File: src/rtl/mul_ctrl_pkg.sv
// mul_ctrl_pkg: shared encodings and result-slice helper for mul_ctrl
//   REG_BUS      : data path width (64)
//   MULOP_*      : in_op encodings (funct3[1:0])
//   mulc_state_t : sequencer states IDLE/RUN/DONE/DRAIN
//   mul_sel_result: picks and extends the architectural result from the 128-bit product
package mul_ctrl_pkg;
    localparam int REG_BUS = 64;
    localparam logic [1:0] MULOP_MUL    = 2'b00;
    localparam logic [1:0] MULOP_MULH   = 2'b01;
    localparam logic [1:0] MULOP_MULHSU = 2'b10;
    localparam logic [1:0] MULOP_MULHU  = 2'b11;
    typedef enum logic [1:0] {
        MULC_IDLE,
        MULC_RUN,
        MULC_DONE,
        MULC_DRAIN
    } mulc_state_t;
    function automatic logic [REG_BUS-1:0] mul_sel_result(
        input logic [1:0]           op,
        input logic                 word,
        input logic [2*REG_BUS-1:0] res
    );
        return word ? {{32{res[31]}}, res[31:0]} :
               (op == MULOP_MUL) ? res[REG_BUS-1:0] : res[2*REG_BUS-1:REG_BUS];
    endfunction
endpackage

File: src/rtl/mul_ctrl.sv
// mul_ctrl: sequencer between EXE and the radix-4 Booth multiplier (booth2_mul)
//   in_*  : op request handshake (in_valid/in_ready), op, MULW flag, operands
//   flush : kills the op in flight (priority over accept and out_ready)
//   out_* : result handshake (out_valid/out_ready), 64-bit result
//   mul_* : multiplier interface (level valid, signs, registered operands, ready, product)
//   mul_err: sticky watchdog error, cleared only by rst
// Optional feature: define MUL_ZERO_BYPASS_EN to complete ops with a zero operand in one
// cycle without starting the multiplier.
module mul_ctrl
    import mul_ctrl_pkg::*;
#(
    parameter int WDOG_CYCLES = 40
) (
    input  logic                 clk,
    input  logic                 rst,
    input  logic                 in_valid,
    output logic                 in_ready,
    input  logic [1:0]           in_op,
    input  logic                 in_word,
    input  logic [REG_BUS-1:0]   in_rs1,
    input  logic [REG_BUS-1:0]   in_rs2,
    input  logic                 flush,
    output logic                 out_valid,
    input  logic                 out_ready,
    output logic [REG_BUS-1:0]   out_data,
    output logic                 mul_valid,
    output logic                 mul_rs1_sign,
    output logic                 mul_rs2_sign,
    output logic [REG_BUS-1:0]   mul_rs1_data,
    output logic [REG_BUS-1:0]   mul_rs2_data,
    input  logic                 mul_ready,
    input  logic [2*REG_BUS-1:0] mul_result,
    output logic                 mul_err
);
    localparam int WDW = $clog2(WDOG_CYCLES + 1);

    mulc_state_t        r_state, w_next;
    logic [1:0]         r_op;
    logic               r_word, r_s1, r_s2, r_err;
    logic [REG_BUS-1:0] r_rs1, r_rs2, r_out;
    logic [WDW-1:0]     r_wdog;
    logic [REG_BUS-1:0] w_rs1_eff, w_rs2_eff;
    logic               w_accept, w_zero, w_busy, w_wdog_hit, w_capture;

    assign w_rs1_eff = in_word ? {32'b0, in_rs1[31:0]} : in_rs1;
    assign w_rs2_eff = in_word ? {32'b0, in_rs2[31:0]} : in_rs2;
`ifdef MUL_ZERO_BYPASS_EN
    assign w_zero = ~|w_rs1_eff | ~|w_rs2_eff;
`else
    assign w_zero = 1'b0;
`endif
    assign w_busy     = (r_state == MULC_RUN) | (r_state == MULC_DRAIN);
    // a late mul_ready on the limit cycle still counts as a normal finish
    assign w_wdog_hit = w_busy & ~mul_ready & (r_wdog >= WDW'(WDOG_CYCLES - 1));
    assign in_ready   = ~flush & ((r_state == MULC_IDLE) | ((r_state == MULC_DONE) & out_ready));
    assign w_accept   = in_valid & in_ready;
    assign w_capture  = (r_state == MULC_RUN) & mul_ready & ~flush;

    always_comb begin
        w_next = r_state;
        case (r_state)
            MULC_IDLE:  w_next = w_accept ? (w_zero ? MULC_DONE : MULC_RUN) : MULC_IDLE;
            MULC_RUN:   w_next = w_wdog_hit ? MULC_IDLE :
                                 flush      ? (mul_ready ? MULC_IDLE : MULC_DRAIN) :
                                 mul_ready  ? MULC_DONE : MULC_RUN;
            MULC_DONE:  w_next = w_accept ? (w_zero ? MULC_DONE : MULC_RUN) :
                                 (flush | out_ready) ? MULC_IDLE : MULC_DONE;
            MULC_DRAIN: w_next = (mul_ready | w_wdog_hit) ? MULC_IDLE : MULC_DRAIN;
            default:    w_next = MULC_IDLE;
        endcase
    end

    always_ff @(posedge clk or posedge rst) begin
        if (rst) begin
            r_state <= MULC_IDLE;
            r_op    <= '0;
            r_word  <= 1'b0;
            r_s1    <= 1'b0;
            r_s2    <= 1'b0;
            r_rs1   <= '0;
            r_rs2   <= '0;
            r_out   <= '0;
            r_wdog  <= '0;
            r_err   <= 1'b0;
        end else begin
            r_state <= w_next;
            // counts only consecutive RUN/DRAIN cycles of one op; DONE->RUN restarts at 0
            r_wdog  <= (w_busy & ((w_next == MULC_RUN) | (w_next == MULC_DRAIN))) ? r_wdog + WDW'(1) : '0;
            r_err   <= r_err | w_wdog_hit;
            if (w_accept) begin
                r_op   <= in_op;
                r_word <= in_word;
                r_rs1  <= w_rs1_eff;
                r_rs2  <= w_rs2_eff;
                r_s1   <= ~in_word & in_rs1[REG_BUS-1] & ((in_op == MULOP_MULH) | (in_op == MULOP_MULHSU));
                r_s2   <= ~in_word & in_rs2[REG_BUS-1] & (in_op == MULOP_MULH);
            end
            if (w_capture)
                r_out <= mul_sel_result(r_op, r_word, mul_result);
            else if (w_accept & w_zero)
                r_out <= '0;
        end
    end

    assign out_valid    = r_state == MULC_DONE;
    assign out_data     = r_out;
    assign mul_valid    = w_busy;
    assign mul_rs1_sign = r_s1;
    assign mul_rs2_sign = r_s2;
    assign mul_rs1_data = r_rs1;
    assign mul_rs2_data = r_rs2;
    assign mul_err      = r_err;
endmodule
File: config.mk
export PLATFORM = asap7
export DESIGN_NAME = mul_ctrl
export DESIGN_NICKNAME = d
export VERILOG_FILES = /design/src/rtl/mul_ctrl_pkg.sv /design/src/rtl/mul_ctrl.sv
export SDC_FILE = /design/constraint.sdc
export NUM_CORES = 1
export LEC_CHECK = 0
export ABC_CLOCK_PERIOD_IN_PS = 750
export BUFFER_PORTS_ARGS = -buffer_cell BUFx2_ASAP7_75t_R
export CELL_PAD_IN_SITES_DETAIL_PLACEMENT = 2
export CELL_PAD_IN_SITES_GLOBAL_PLACEMENT = 2
export CORE_MARGIN = 1.5
export CORE_UTILIZATION = 31
export CORNER = TC
export CTS_CLUSTER_SIZE = 14
export DETAILED_ROUTE_END_ITERATION = 10
export GPL_TIMING_DRIVEN = 0
export PLACE_DENSITY = 0.92
export SYNTH_ARGS = -nofsm -noshare
export SYNTH_HDL_FRONTEND = slang
export SYNTH_SLANG_ARGS = --single-unit
File: constraint.sdc
# times in ps, capacitances in fF
create_clock -name clk -period 750 [get_ports clk]
set_input_delay 75 -clock clk [delete_from_list [all_inputs] [get_ports clk]]
set_output_delay 75 -clock clk [all_outputs]
set_load 0.5 [all_outputs]
==> results of run 1 <==
area by class of cell:
class | count | area, um2
plain buffers | 72 | 6.05
multi-input cells | 529 | 52.0
clock inverters | 1 | 0.0729
well taps | 158 | 4.61
clock buffers | 19 | 5.66
fillers | 2992 | 261
flip-flops and latches | 206 | 78.1
tie cells | 206 | 9.01
inverters | 208 | 9.19
repair buffers | 466 | 35.3
cells by family after synthesis:
family	Yosys count	synth area share (%)
AOI/OAI and AO/OA	362	25.4
buffers and inverters	280	10.5
DFF	206	53.7
and+or+nand+nor	164	10.0
xor gates and xnor gates	3	0.331
other	1	0.0301
per-layer routing:
metal  up-vias  GRT usage, %  share of wire (%)
M7           -             0                  0
M6           0             0                  0
M5           4          3.76                6.6
M4         265          6.87                 16
M3         898          19.0                 45
M2        6614          19.0                 32
M1        4421             -                  -
where the power goes:
| group | total (mW) | switching, mW | internal [mW] |
|---|---|---|---|
| registers | 0.500 | 0.0447 | 0.455 |
| logic | 0.489 | 0.217 | 0.272 |
| clock network | 0.278 | 0.119 | 0.159 |
| total | 1.27 | 0.381 | 0.886 |
flip-flops by register name (all words and copies together) (netlist names):
name / flops
mul_err: 1
mul_rs1_data: 64
mul_rs1_sign: 1
mul_rs2_data: 64
mul_rs2_sign: 1
out_data: 64
r_op: 2
r_state: 2
r_wdog: 6
r_word: 1
stage by stage:
step	power (mW)	setup TNS [ps]	utilization, %	worst slack [ps]
floorplan	0.795	0	-	110
global placement	0.988	-14733	41.8	-84.8
detailed placement	0.998	0	42.2	459
CTS	1.28	0	43.4	418
global route	1.32	0	43.4	411
finish	1.27	0	43.4	422
worst paths after layout:
path,cells past startpoint,endpoint,from
max in group asynchronous,4,mul_rs1_data[24]$_DFFE_PP0P_,rst
setup / recovery,3,in_ready,r_state[1]$_DFF_PP0_
min in group clk,2,r_op[1]$_DFFE_PP0P_,in_op[1]
hold / removal,2,mul_rs2_data[18]$_DFFE_PP0P_,rst
hold reg to reg,1,mul_err$_DFF_PP0_,mul_err$_DFF_PP0_
setup reg to reg,6,out_data[27]$_DFFE_PP0P_,r_op[1]$_DFFE_PP0P_
cells in the final DEF, fill, tap and decap left out, types with 2 or more instances in the layout:
master	count
OA22x2	32
OAI21x1	3
BUFx8	3
OR3x1	6
INVx4	2
BUFx6f	6
INVx1	206
BUFx3	12
AND2x2	4
OA21x2	164
BUFx2	515
BUFx16f	17
AND3x1	38
OR2x2	67
DFFASRHQNx1	206
NAND2x1	39
NOR2x1	4
XOR2x2	2
OA211x2	32
AO21x1	131
TIEHIx1	206
OR4x1	3
BUFx24	3
==> impl_metrics.json, run 1 <==
{
  "grt_pass1_wl_um": 7560,
  "dieArea_um2": 608,
  "dp.cells": 1845,
  "yosys_warnings": 1,
  "wl_m3_um": 2300,
  "path_cells": "OR2x2, AND3x4, BUFx2",
  "vias_per_cell": 6.54,
  "synth_area_leaders": "DFFASRHQNx1, OA21x2, AO21x1, INVx1, OR2x2",
  "grt_use_total_pct": 9.83,
  "critPathBufInv": 1,
  "io_pins": 463,
  "max-vdd-ir-drop_mv": 2.37,
  "num_vias": 12200,
  "postSynthCellCount": 1016,
  "row_count": 79,
  "grt_pass1_vias": 12300,
  "cts_inserted_buffers": 18,
  "drt_wl_total_um": 5150,
  "critPathMaxFanout": 5,
  "critPathSlowestCell": "DFFASRHQNx1",
  "power_density_nw_per_um2": 6330,
  "max-slew-margin-rel_pct": 66.4,
  "area_growth_pct": 37.6,
  "antenna_left": 0,
  "hold_viol_final": 0,
  "fmax_mhz": 3050,
  "synthTopCellsByCount": "INVx1, DFFASRHQNx1, OA21x2",
  "crit_type": "reg2out",
  "first_iter_violations": 231,
  "design_area_um2": 200,
  "port_buffers": 462,
  "ys.flop_type": "DFFASRHQNx1",
  "clk_pin_slew_ps": 12,
  "finalMaxSlewViolations": 0,
  "yosysSeqAreaShare_pct": 53.7,
  "netlist_area_um2": 145,
  "clk_latency_ps": 85,
  "yosysTopAreaCell": "DFFASRHQNx1",
  "dr_wl_m4_um": 841,
  "avgSynthCellArea_um2": 0.143,
  "status": "finished clean",
  "stdcell_count": 1865,
  "crit_family": "flip-flops",
  "cts_root_buf": "BUFx8",
  "yosysMostFrequentCell": "INVx1",
  "r2r_slack_ps": 456,
  "tightestPinTransition_ps": 108,
  "place.gp.congestion": 0.566,
  "firstDrtPassIters": 4,
  "async_flop_share_pct": 100,
  "cap_violations": 0,
  "grt_max_degree": 59,
  "ys_ff_latch": 206,
  "ctsResizeCount": 0,
  "die_x_um": 24.7,
  "setup_viol": 0,
  "wl_m2_um": 1670,
  "wl_per_cell_um": 2.76,
  "period_minus_slack_ps": 328,
  "core_um2": 461,
  "min-delay-path-class": "in2async",
  "clock_skew_ps": 6.45,
  "synth_cell_types": 25,
  "p_leak_nw": 146,
  "antenna_cells": 0,
  "placed_cell_area_um2": 194,
  "overflow": 0,
  "cts_num_sinks": 206,
  "cts_setup_buffers": 0,
  "clockBufferDepth": 3,
  "end_kind": "primary output",
  "num-nets-final": 1972,
  "critPathRequiredTime_ps": 675,
  "die_h_um": 24.7,
  "htreeDepth": 1,
  "crit_arrival_ps": 253,
  "dp_hpwl_um": 4210,
  "cpPeakStageDelay_ps": 79,
  "timing.final.crit_share_pct": 43.7,
  "yosys.area.top_type_share_pct": 53.7,
  "critPathLaunchType": "flip-flop",
  "hold_buffers": 0,
  "route.detailed.drc": 0,
  "drive_gt1_share_pct": 50.6,
  "cts_tree": "done",
  "whs_ps": 4.23,
  "rsz0062_at_grt": "false",
  "initial_core_util_pct": 31.5
}
Power figures use the tool's default switching activity.
==> inputs of run 2 (changes only) <==
==> config.mk (replaced) <==
export PLATFORM = asap7
export DESIGN_NAME = mul_ctrl
export DESIGN_NICKNAME = d
export VERILOG_FILES = /design/src/rtl/mul_ctrl_pkg.sv /design/src/rtl/mul_ctrl.sv
export SDC_FILE = /design/constraint.sdc
export NUM_CORES = 1
export LEC_CHECK = 0
export ABC_AREA = 1
export ABC_CLOCK_PERIOD_IN_PS = 270
export BUFFER_PORTS_ARGS = -buffer_cell BUFx2_ASAP7_75t_R
export CELL_PAD_IN_SITES_DETAIL_PLACEMENT = 2
export CELL_PAD_IN_SITES_GLOBAL_PLACEMENT = 2
export CORE_MARGIN = 1.5
export CORE_UTILIZATION = 29
export CORNER = TC
export CTS_CLUSTER_SIZE = 14
export DETAILED_ROUTE_END_ITERATION = 10
export GPL_TIMING_DRIVEN = 0
export PLACE_DENSITY = 0.89
export SYNTH_ARGS = -nofsm -noshare
export SYNTH_HDL_FRONTEND = slang
export SYNTH_SLANG_ARGS = --single-unit
==> constraint.sdc (replaced) <==
# times in ps, capacitances in fF
create_clock -name clk -period 270 [get_ports clk]
set_input_delay 27 -clock clk [delete_from_list [all_inputs] [get_ports clk]]
set_output_delay 27 -clock clk [all_outputs]
set_load 0.5 [all_outputs]
==> run 2 against run 1 <==
The run now ends with setup timing unresolved. Worst setup slack got worse by 420 ps. Combinational power grew to 3.4 times the previous value. Global-route usage increased by 2.3 points. Synthesized cell count is 6.7% higher. Via count is 44% higher. Final cell count increased by 41%. Count of clock-buffer cells in the layout is 2 higher. Sequential share of layout area is 9.2 points lower. Synthesized area up 7.0%. Sequential cell count unchanged. Total power rose to 3.1 times the previous value.
==> impl_metrics.json, run 2 <==
{
  "route.detailed.drc": 0,
  "postSynthCellCount": 1084,
  "grtUsagem2_pct": 21.9,
  "min-delay-path-class": "in2reg",
  "first_iter_violations": 240,
  "drive_gt1_share_pct": 53.6,
  "drt_wl_total_um": 8800,
  "worstReg2RegStart": "r_op[1]$_DFFE_PP0P_",
  "p_int_mw": 2.46,
  "firstDrtPassIters": 5,
  "period_minus_slack_ps": 272,
  "initial_core_util_pct": 29.3,
  "max-vdd-ir-drop_mv": 5.07,
  "busiest_layer": "M3",
  "multi_input_area_um2": 61.9,
  "async_flop_share_pct": 100,
  "yosysTopAreaCell": "DFFASRHQNx1",
  "critPathRequiredTime_ps": 329,
  "num_vias": 17600,
  "grt_pass1_vias": 15400,
  "rsz0062_at_grt": "true",
  "clk_pin_slew_ps": 13,
  "total_power_mw": 3.91,
  "min_to": "out_data[4]$_DFFE_PP0P_",
  "num-nets-final": 2719,
  "power_density_nw_per_um2": 15000,
  "crit_type": "reg2reg",
  "ys.flop_type": "DFFASRHQNx1",
  "worstHoldStart": "mul_result[68]",
  "dieArea_um2": 684,
  "antenna_cells": 0,
  "synthTopCellsByCount": "INVx1, DFFASRHQNx1, NAND2x1",
  "grt_max_degree": 64,
  "vias_per_cell": 6.69,
  "cts_root_buf": "BUFx8",
  "synth_area_leaders": "DFFASRHQNx1, OAI21x1, NAND2x1, INVx1, AOI21x1",
  "wl_per_cell_um": 3.35,
  "timing.final.crit_share_pct": 101,
  "hold_viol_final": 0,
  "row_count": 85,
  "crit_arrival_ps": 332,
  "p_comb_share_pct": 43.0,
  "area_growth_pct": 68.2,
  "finalMaxSlewViolations": 0,
  "setup_tns_ps": -5.51,
  "sw_frac_of_total_pct": 37.1,
  "clockBufferDepth": 3,
  "avgSynthCellArea_um2": 0.143,
  "yosysMostFrequentCell": "INVx1",
  "grt_pass1_wl_um": 10100,
  "wl_m3_um": 4600,
  "synth_cell_types": 25,
  "pwr-share-seq_pct": 36.0,
  "htreeDepth": 1,
  "r2r.worst_path.cells": 6,
  "seqCellArea_um2": 78.1,
  "yosysSeqAreaShare_pct": 50.2,
  "final_common_cell": "BUFx2",
  "core_um2": 530,
  "critPathLaunchType": "flip-flop",
  "setup_viol": 4,
  "dr_wl_m4_um": 1000,
  "clk_latency_ps": 86,
  "yosys.area.top_type_share_pct": 50.2,
  "die_x_um": 26.2,
  "wl_m2_um": 2810,
  "yosys_warnings": 1,
  "ys_ff_latch": 206,
  "die_h_um": 26.2,
  "r2r_slack_ps": -2,
  "clock_skew_ps": 8.53,
  "cts_tree": "done",
  "power.switching_mw": 1.45,
  "antenna_left": 0,
  "fmax_mhz": 3670,
  "layout_common_cells": "BUFx2, INVx1, DFFASRHQNx1, TIEHIx1",
  "m3_usage_pct": 27.0,
  "whs_path_depth": 5,
  "tightestPinTransition_ps": 168,
  "place.gp.congestion": 0.590,
  "grt_util_m4_pct": 6.58,
  "grt_use_total_pct": 12.2,
  "io_pins": 463,
  "overflow": 0,
  "fillers": 3756,
  "reg2reg_to": "out_data[17]$_DFFE_PP0P_",
  "end_kind": "flip-flop",
  "p_leak_nw": 199,
  "cts_inserted_buffers": 18,
  "cap_violations": 0,
  "cts_num_sinks": 206,
  "status": "complete, but fails checks",
  "port_buffers": 462,
  "violations": "setup timing",
  "critPathMaxFanout": 10,
  "dp_hpwl_um": 4370,
  "netlist_area_um2": 156,
  "max-slew-margin-rel_pct": 47.6,
  "pwr-share-clk_pct": 21.0,
  "setup_slack_ps": -2.38
}
==> run 2: cell types whose count changed after synthesis, sizes merged, moves of 32 or more <==
cell	before	now
AND3	39	3
NAND2	39	174
OA22	32	0
OR2	67	1
OA21	164	33
OAI21	3	171
AOI21	0	68
AOI22	0	32
OA211	32	0
AO21	131	65
==> run 2: per-layer routing <==
layer,share of wire (%),vias to the layer above
M1,-,5913
M2,32,9893
M3,52,1469
M4,11,289
M5,4.4,6
M6,0.034,0
M7,0,-
==> run 2: timing repair <==
item | 4_1_cts | 5_1_grt
gates resized for setup | 14 | 37
setup buffers | 5 | 7
hold endpoints to repair | 243 | 113
pin swaps | 1 | 4
setup endpoints to repair | 37 | 141
hold buffers | 393 | 274
gates cloned | 0 | 3
==> run 2: cells by family (layout without fill, tap and decap cells) <==
| group | Yosys count | after routing | share of synthesized area, % |
|---|---|---|---|
| xor+xnor | 1 | 1 | 0.103 |
| simple gates | 225 | 225 | 12.8 |
| compound gates | 369 | 369 | 26.7 |
| buf+inv | 282 | 1448 | 10.1 |
| flops | 206 | 206 | 50.2 |
| other cells | 1 | 206 | 0.0281 |
==> run 2: final cells by class <==
cell class              instances  area share [%]
plain buffers                  71            2.87
clock buffers                  21            2.27
flip-flops and latches        206            29.8
inverters                     211            3.58
repair buffers               1145            32.5
multi-input cells             595            23.6
well taps                     170            1.89
tie cells                     206            3.44
==> run 2: worst max path at each step <==
stage                         start                            to  slack, ps  cells past startpoint
3_3_place_gp                    rst  mul_rs1_data[22]$_DFFE_PP0P_        -41                      2
4_1_cts        r_state[0]$_DFF_PP0_                      in_ready         -6                      5
2_1_floorplan  r_state[1]$_DFF_PP0_       out_data[0]$_DFFE_PP0P_         20                      7
6_report        r_op[1]$_DFFE_PP0P_      out_data[17]$_DFFE_PP0P_         -2                      6
3_5_place_dp    r_op[1]$_DFFE_PP0P_      out_data[13]$_DFFE_PP0P_        -23                      6
5_1_grt        r_state[1]$_DFF_PP0_                      in_ready        -13                      5
==> run 2: power by group through the flow <==
stage                     clock network [mW]  logic (mW)  registers, mW
after floorplan                            0       0.790           1.35
after global placement                     0        1.29           1.37
after detailed placement                   0        1.32           1.38
after CTS                              0.815        1.47           1.36
after global routing                   0.848        1.75           1.42
final                                  0.820        1.68           1.41
==> run 2: worst max-delay path: stages (launching register included) <==
cell and delay [ps]:
DFFASRHQNx1 73, NAND2x2 35, NAND2x2 26, INVx2 23
BUFx3 37, NAND2x1 20, AOI22x1 23
==> run 2: metrics by stage <==
| stage | setup WS [ps] | std cells | util [%] | hold slack, ps | cell area, um2 |
|---|---|---|---|---|---|
| after global routing | -12.8 | 2625 | 49.3 | -0.934 | 262 |
| after floorplan | 20.1 | 1289 | - | 33.8 | 165 |
| final | -2.38 | 2625 | 49.3 | 1.43 | 262 |
| after CTS | -5.72 | 2343 | 45.2 | -39.3 | 240 |
| after global placement | -40.8 | 1921 | 38.3 | 52.3 | 203 |
| after detailed placement | -22.8 | 1924 | 38.6 | 45.2 | 205 |
==> inputs of run 3 (changes only) <==
==> config.mk (replaced) <==
export PLATFORM = asap7
export DESIGN_NAME = mul_ctrl
export DESIGN_NICKNAME = d
export VERILOG_FILES = /design/src/rtl/mul_ctrl_pkg.sv /design/src/rtl/mul_ctrl.sv
export SDC_FILE = /design/constraint.sdc
export NUM_CORES = 1
export LEC_CHECK = 0
export ABC_AREA = 0
export ABC_CLOCK_PERIOD_IN_PS = 250
export BUFFER_PORTS_ARGS = -buffer_cell BUFx2_ASAP7_75t_R
export CELL_PAD_IN_SITES_DETAIL_PLACEMENT = 2
export CELL_PAD_IN_SITES_GLOBAL_PLACEMENT = 2
export CORE_MARGIN = 1.5
export CORE_UTILIZATION = 28
export CORNER = TC
export CTS_CLUSTER_SIZE = 14
export DETAILED_ROUTE_END_ITERATION = 10
export GPL_TIMING_DRIVEN = 0
export PLACE_DENSITY = 0.88
export SYNTH_ARGS = -nofsm -noshare
export SYNTH_HDL_FRONTEND = slang
export SYNTH_SLANG_ARGS = --single-unit
==> constraint.sdc (replaced) <==
# times in ps, capacitances in fF
create_clock -name clk -period 250 [get_ports clk]
set_input_delay 25 -clock clk [delete_from_list [all_inputs] [get_ports clk]]
set_output_delay 25 -clock clk [all_outputs]
set_load 0.5 [all_outputs]
==> run 3 against run 2 <==
Routed wire length down 5.5%. The flow still finishes with violations (setup timing). Register-to-register slack worse by 29 ps. Largest power group unchanged. First-iteration DRC count fell by 13%. Final area shrank 9.0%. Global-route usage is 0.99 points higher.
==> impl_metrics.json, run 3 (synthesized netlist as in run 1, its figures left out) <==
{
  "setup_viol": 198,
  "overflow": 0,
  "critPathLaunchType": "flip-flop",
  "stdcell_count": 2298,
  "row_count": 83,
  "grt_pass1_wl_um": 10700,
  "crit_arrival_ps": 350,
  "grt_max_degree": 60,
  "worstHoldStart": "in_op[0]",
  "cap_violations": 0,
  "num-nets-final": 2397,
  "die_x_um": 25.8,
  "clk_latency_ps": 87,
  "clock_skew_ps": 7.32,
  "clockBufferDepth": 3,
  "cts_inserted_buffers": 18,
  "max-slew-margin-rel_pct": 25.1,
  "grtUsagem2_pct": 26.1,
  "dr_wl_m4_um": 1200,
  "dieArea_um2": 665,
  "area_growth_pct": 63.8,
  "p_leak_nw": 194,
  "io_pins": 463,
  "port_buffers": 462,
  "crit_path_start": "r_state[1]$_DFF_PP0_",
  "power_density_nw_per_um2": 17600,
  "grt_pass1_vias": 15100,
  "finalMaxSlewViolations": 0,
  "route.detailed.drc": 0,
  "min-delay-path-class": "in2reg",
  "period_minus_slack_ps": 281,
  "max-vdd-ir-drop_mv": 5.56,
  "tightestPinTransition_ps": 240,
  "violations": "setup timing",
  "final_common_cell": "BUFx2",
  "layout_common_cells": "BUFx2, DFFASRHQNx1, TIEHIx1",
  "grt_util_m4_pct": 7.11,
  "wl_m3_um": 4100,
  "initial_core_util_pct": 28.5,
  "place_ws_ps": -39.5,
  "wl_m2_um": 2630,
  "antenna_left": 0,
  "busiest_layer": "M3",
  "clk_pin_slew_ps": 14,
  "grt_use_total_pct": 13.2,
  "drive_gt1_share_pct": 61.0,
  "place.gp.congestion": 0.585,
  "fmax_mhz": 3550,
  "crit_type": "reg2reg",
  "cts_root_buf": "BUFx8",
  "cts_num_sinks": 206,
  "reg2reg_to": "mul_rs1_data[52]$_DFFE_PP0P_",
  "htreeDepth": 1,
  "core_um2": 509,
  "total_power_mw": 4.19,
  "cts_tree": "done",
  "r2r.worst_path.cells": 6,
  "critPathMaxFanout": 10,
  "num_vias": 16300,
  "timing.final.crit_share_pct": 113,
  "fillers": 3435,
  "r2r_slack_ps": -31,
  "wl_per_cell_um": 3.62,
  "worstReg2RegStart": "r_state[1]$_DFF_PP0_",
  "firstDrtPassIters": 3,
  "critPathRequiredTime_ps": 319,
  "drt_wl_total_um": 8310,
  "dp.cells": 1852,
  "status": "complete, but fails checks",
  "m3_usage_pct": 27.5,
  "antenna_cells": 0,
  "hold_viol_final": 0,
  "end_kind": "flip-flop",
  "dp_hpwl_um": 4310,
  "vias_per_cell": 7.07,
  "endpoint": "mul_rs1_data[52]$_DFFE_PP0P_",
  "die_h_um": 25.8,
  "setup_slack_ps": -31.5,
  "first_iter_violations": 210,
  "rsz0062_at_grt": "true"
}
## run 3: layer usage
metal  vias up  share of wire [%]
M1        5271                  -
M2        9068                 32
M3        1632                 49
M4         283                 14
M5           2                4.6
M6           0                  0
M7           -                  0
## run 3: worst min path at each step
stage                                        end  slack, ps  cells after the start
finish                       r_op[0]$_DFFE_PP0P_          3                      4
detailed placement  mul_rs2_data[23]$_DFFE_PP0P_         45                      2
global placement        mul_rs1_sign$_DFFE_PP0P_         57                      1
CTS                     out_data[13]$_DFFE_PP0P_         -8                      4
floorplan                      mul_err$_DFF_PP0_         34                      2
global route                 r_op[0]$_DFFE_PP0P_          1                      4
## run 3: through the flow
stage / setup TNS [ps] / hold WS, ps / instance area, um2 / utilization (%)
floorplan: -1.69 / 33.8 / 154 / -
global placement: -10592 / 56.5 / 193 / 37.9
detailed placement: -3977 / 45.1 / 194 / 38.1
CTS: -939 / -7.99 / 232 / 45.5
global route: -4657 / 1.50 / 238 / 46.7
finish: -4002 / 2.84 / 238 / 46.7
## run 3: layout make-up
cell class / instances / area (um2) / area share, %
sequential: 206 / 78.1 / 32.8
timing repair buffer: 891 / 68.9 / 28.9
multi-input combinational: 529 / 52.5 / 22.1
buffer: 72 / 9.72 / 4.09
inverter: 208 / 9.24 / 3.88
tie: 206 / 9.01 / 3.79
clock buffer: 19 / 5.66 / 2.38
tap: 166 / 4.84 / 2.03
clock inverter: 1 / 0.0729 / 0.0306
## run 3: worst max-delay path, cell delays in order (launching register included)
cell and delay, ps:
DFFASRHQNx1 75, OR2x2 35, AND3x4 29, AND2x4 30, BUFx12f 24, BUFx6f 29, OA21x2 26
## run 3: what timing repair did
action | CTS | global route
gates resized for setup | 78 | 72
hold endpoints to repair | 247 | 14
setup endpoints to repair | 188 | 198
hold buffers | 378 | 15
setup buffers | 11 | 6
pin swaps | 4 | 6
gates cloned | 1 | 15
## run 3: power breakdown
| group | leakage, nW | internal [mW] | switching, mW |
|---|---|---|---|
| sequential | 38.0 | 1.36 | 0.178 |
| combinational | 147 | 0.959 | 0.822 |
| clock | 8.98 | 0.479 | 0.390 |
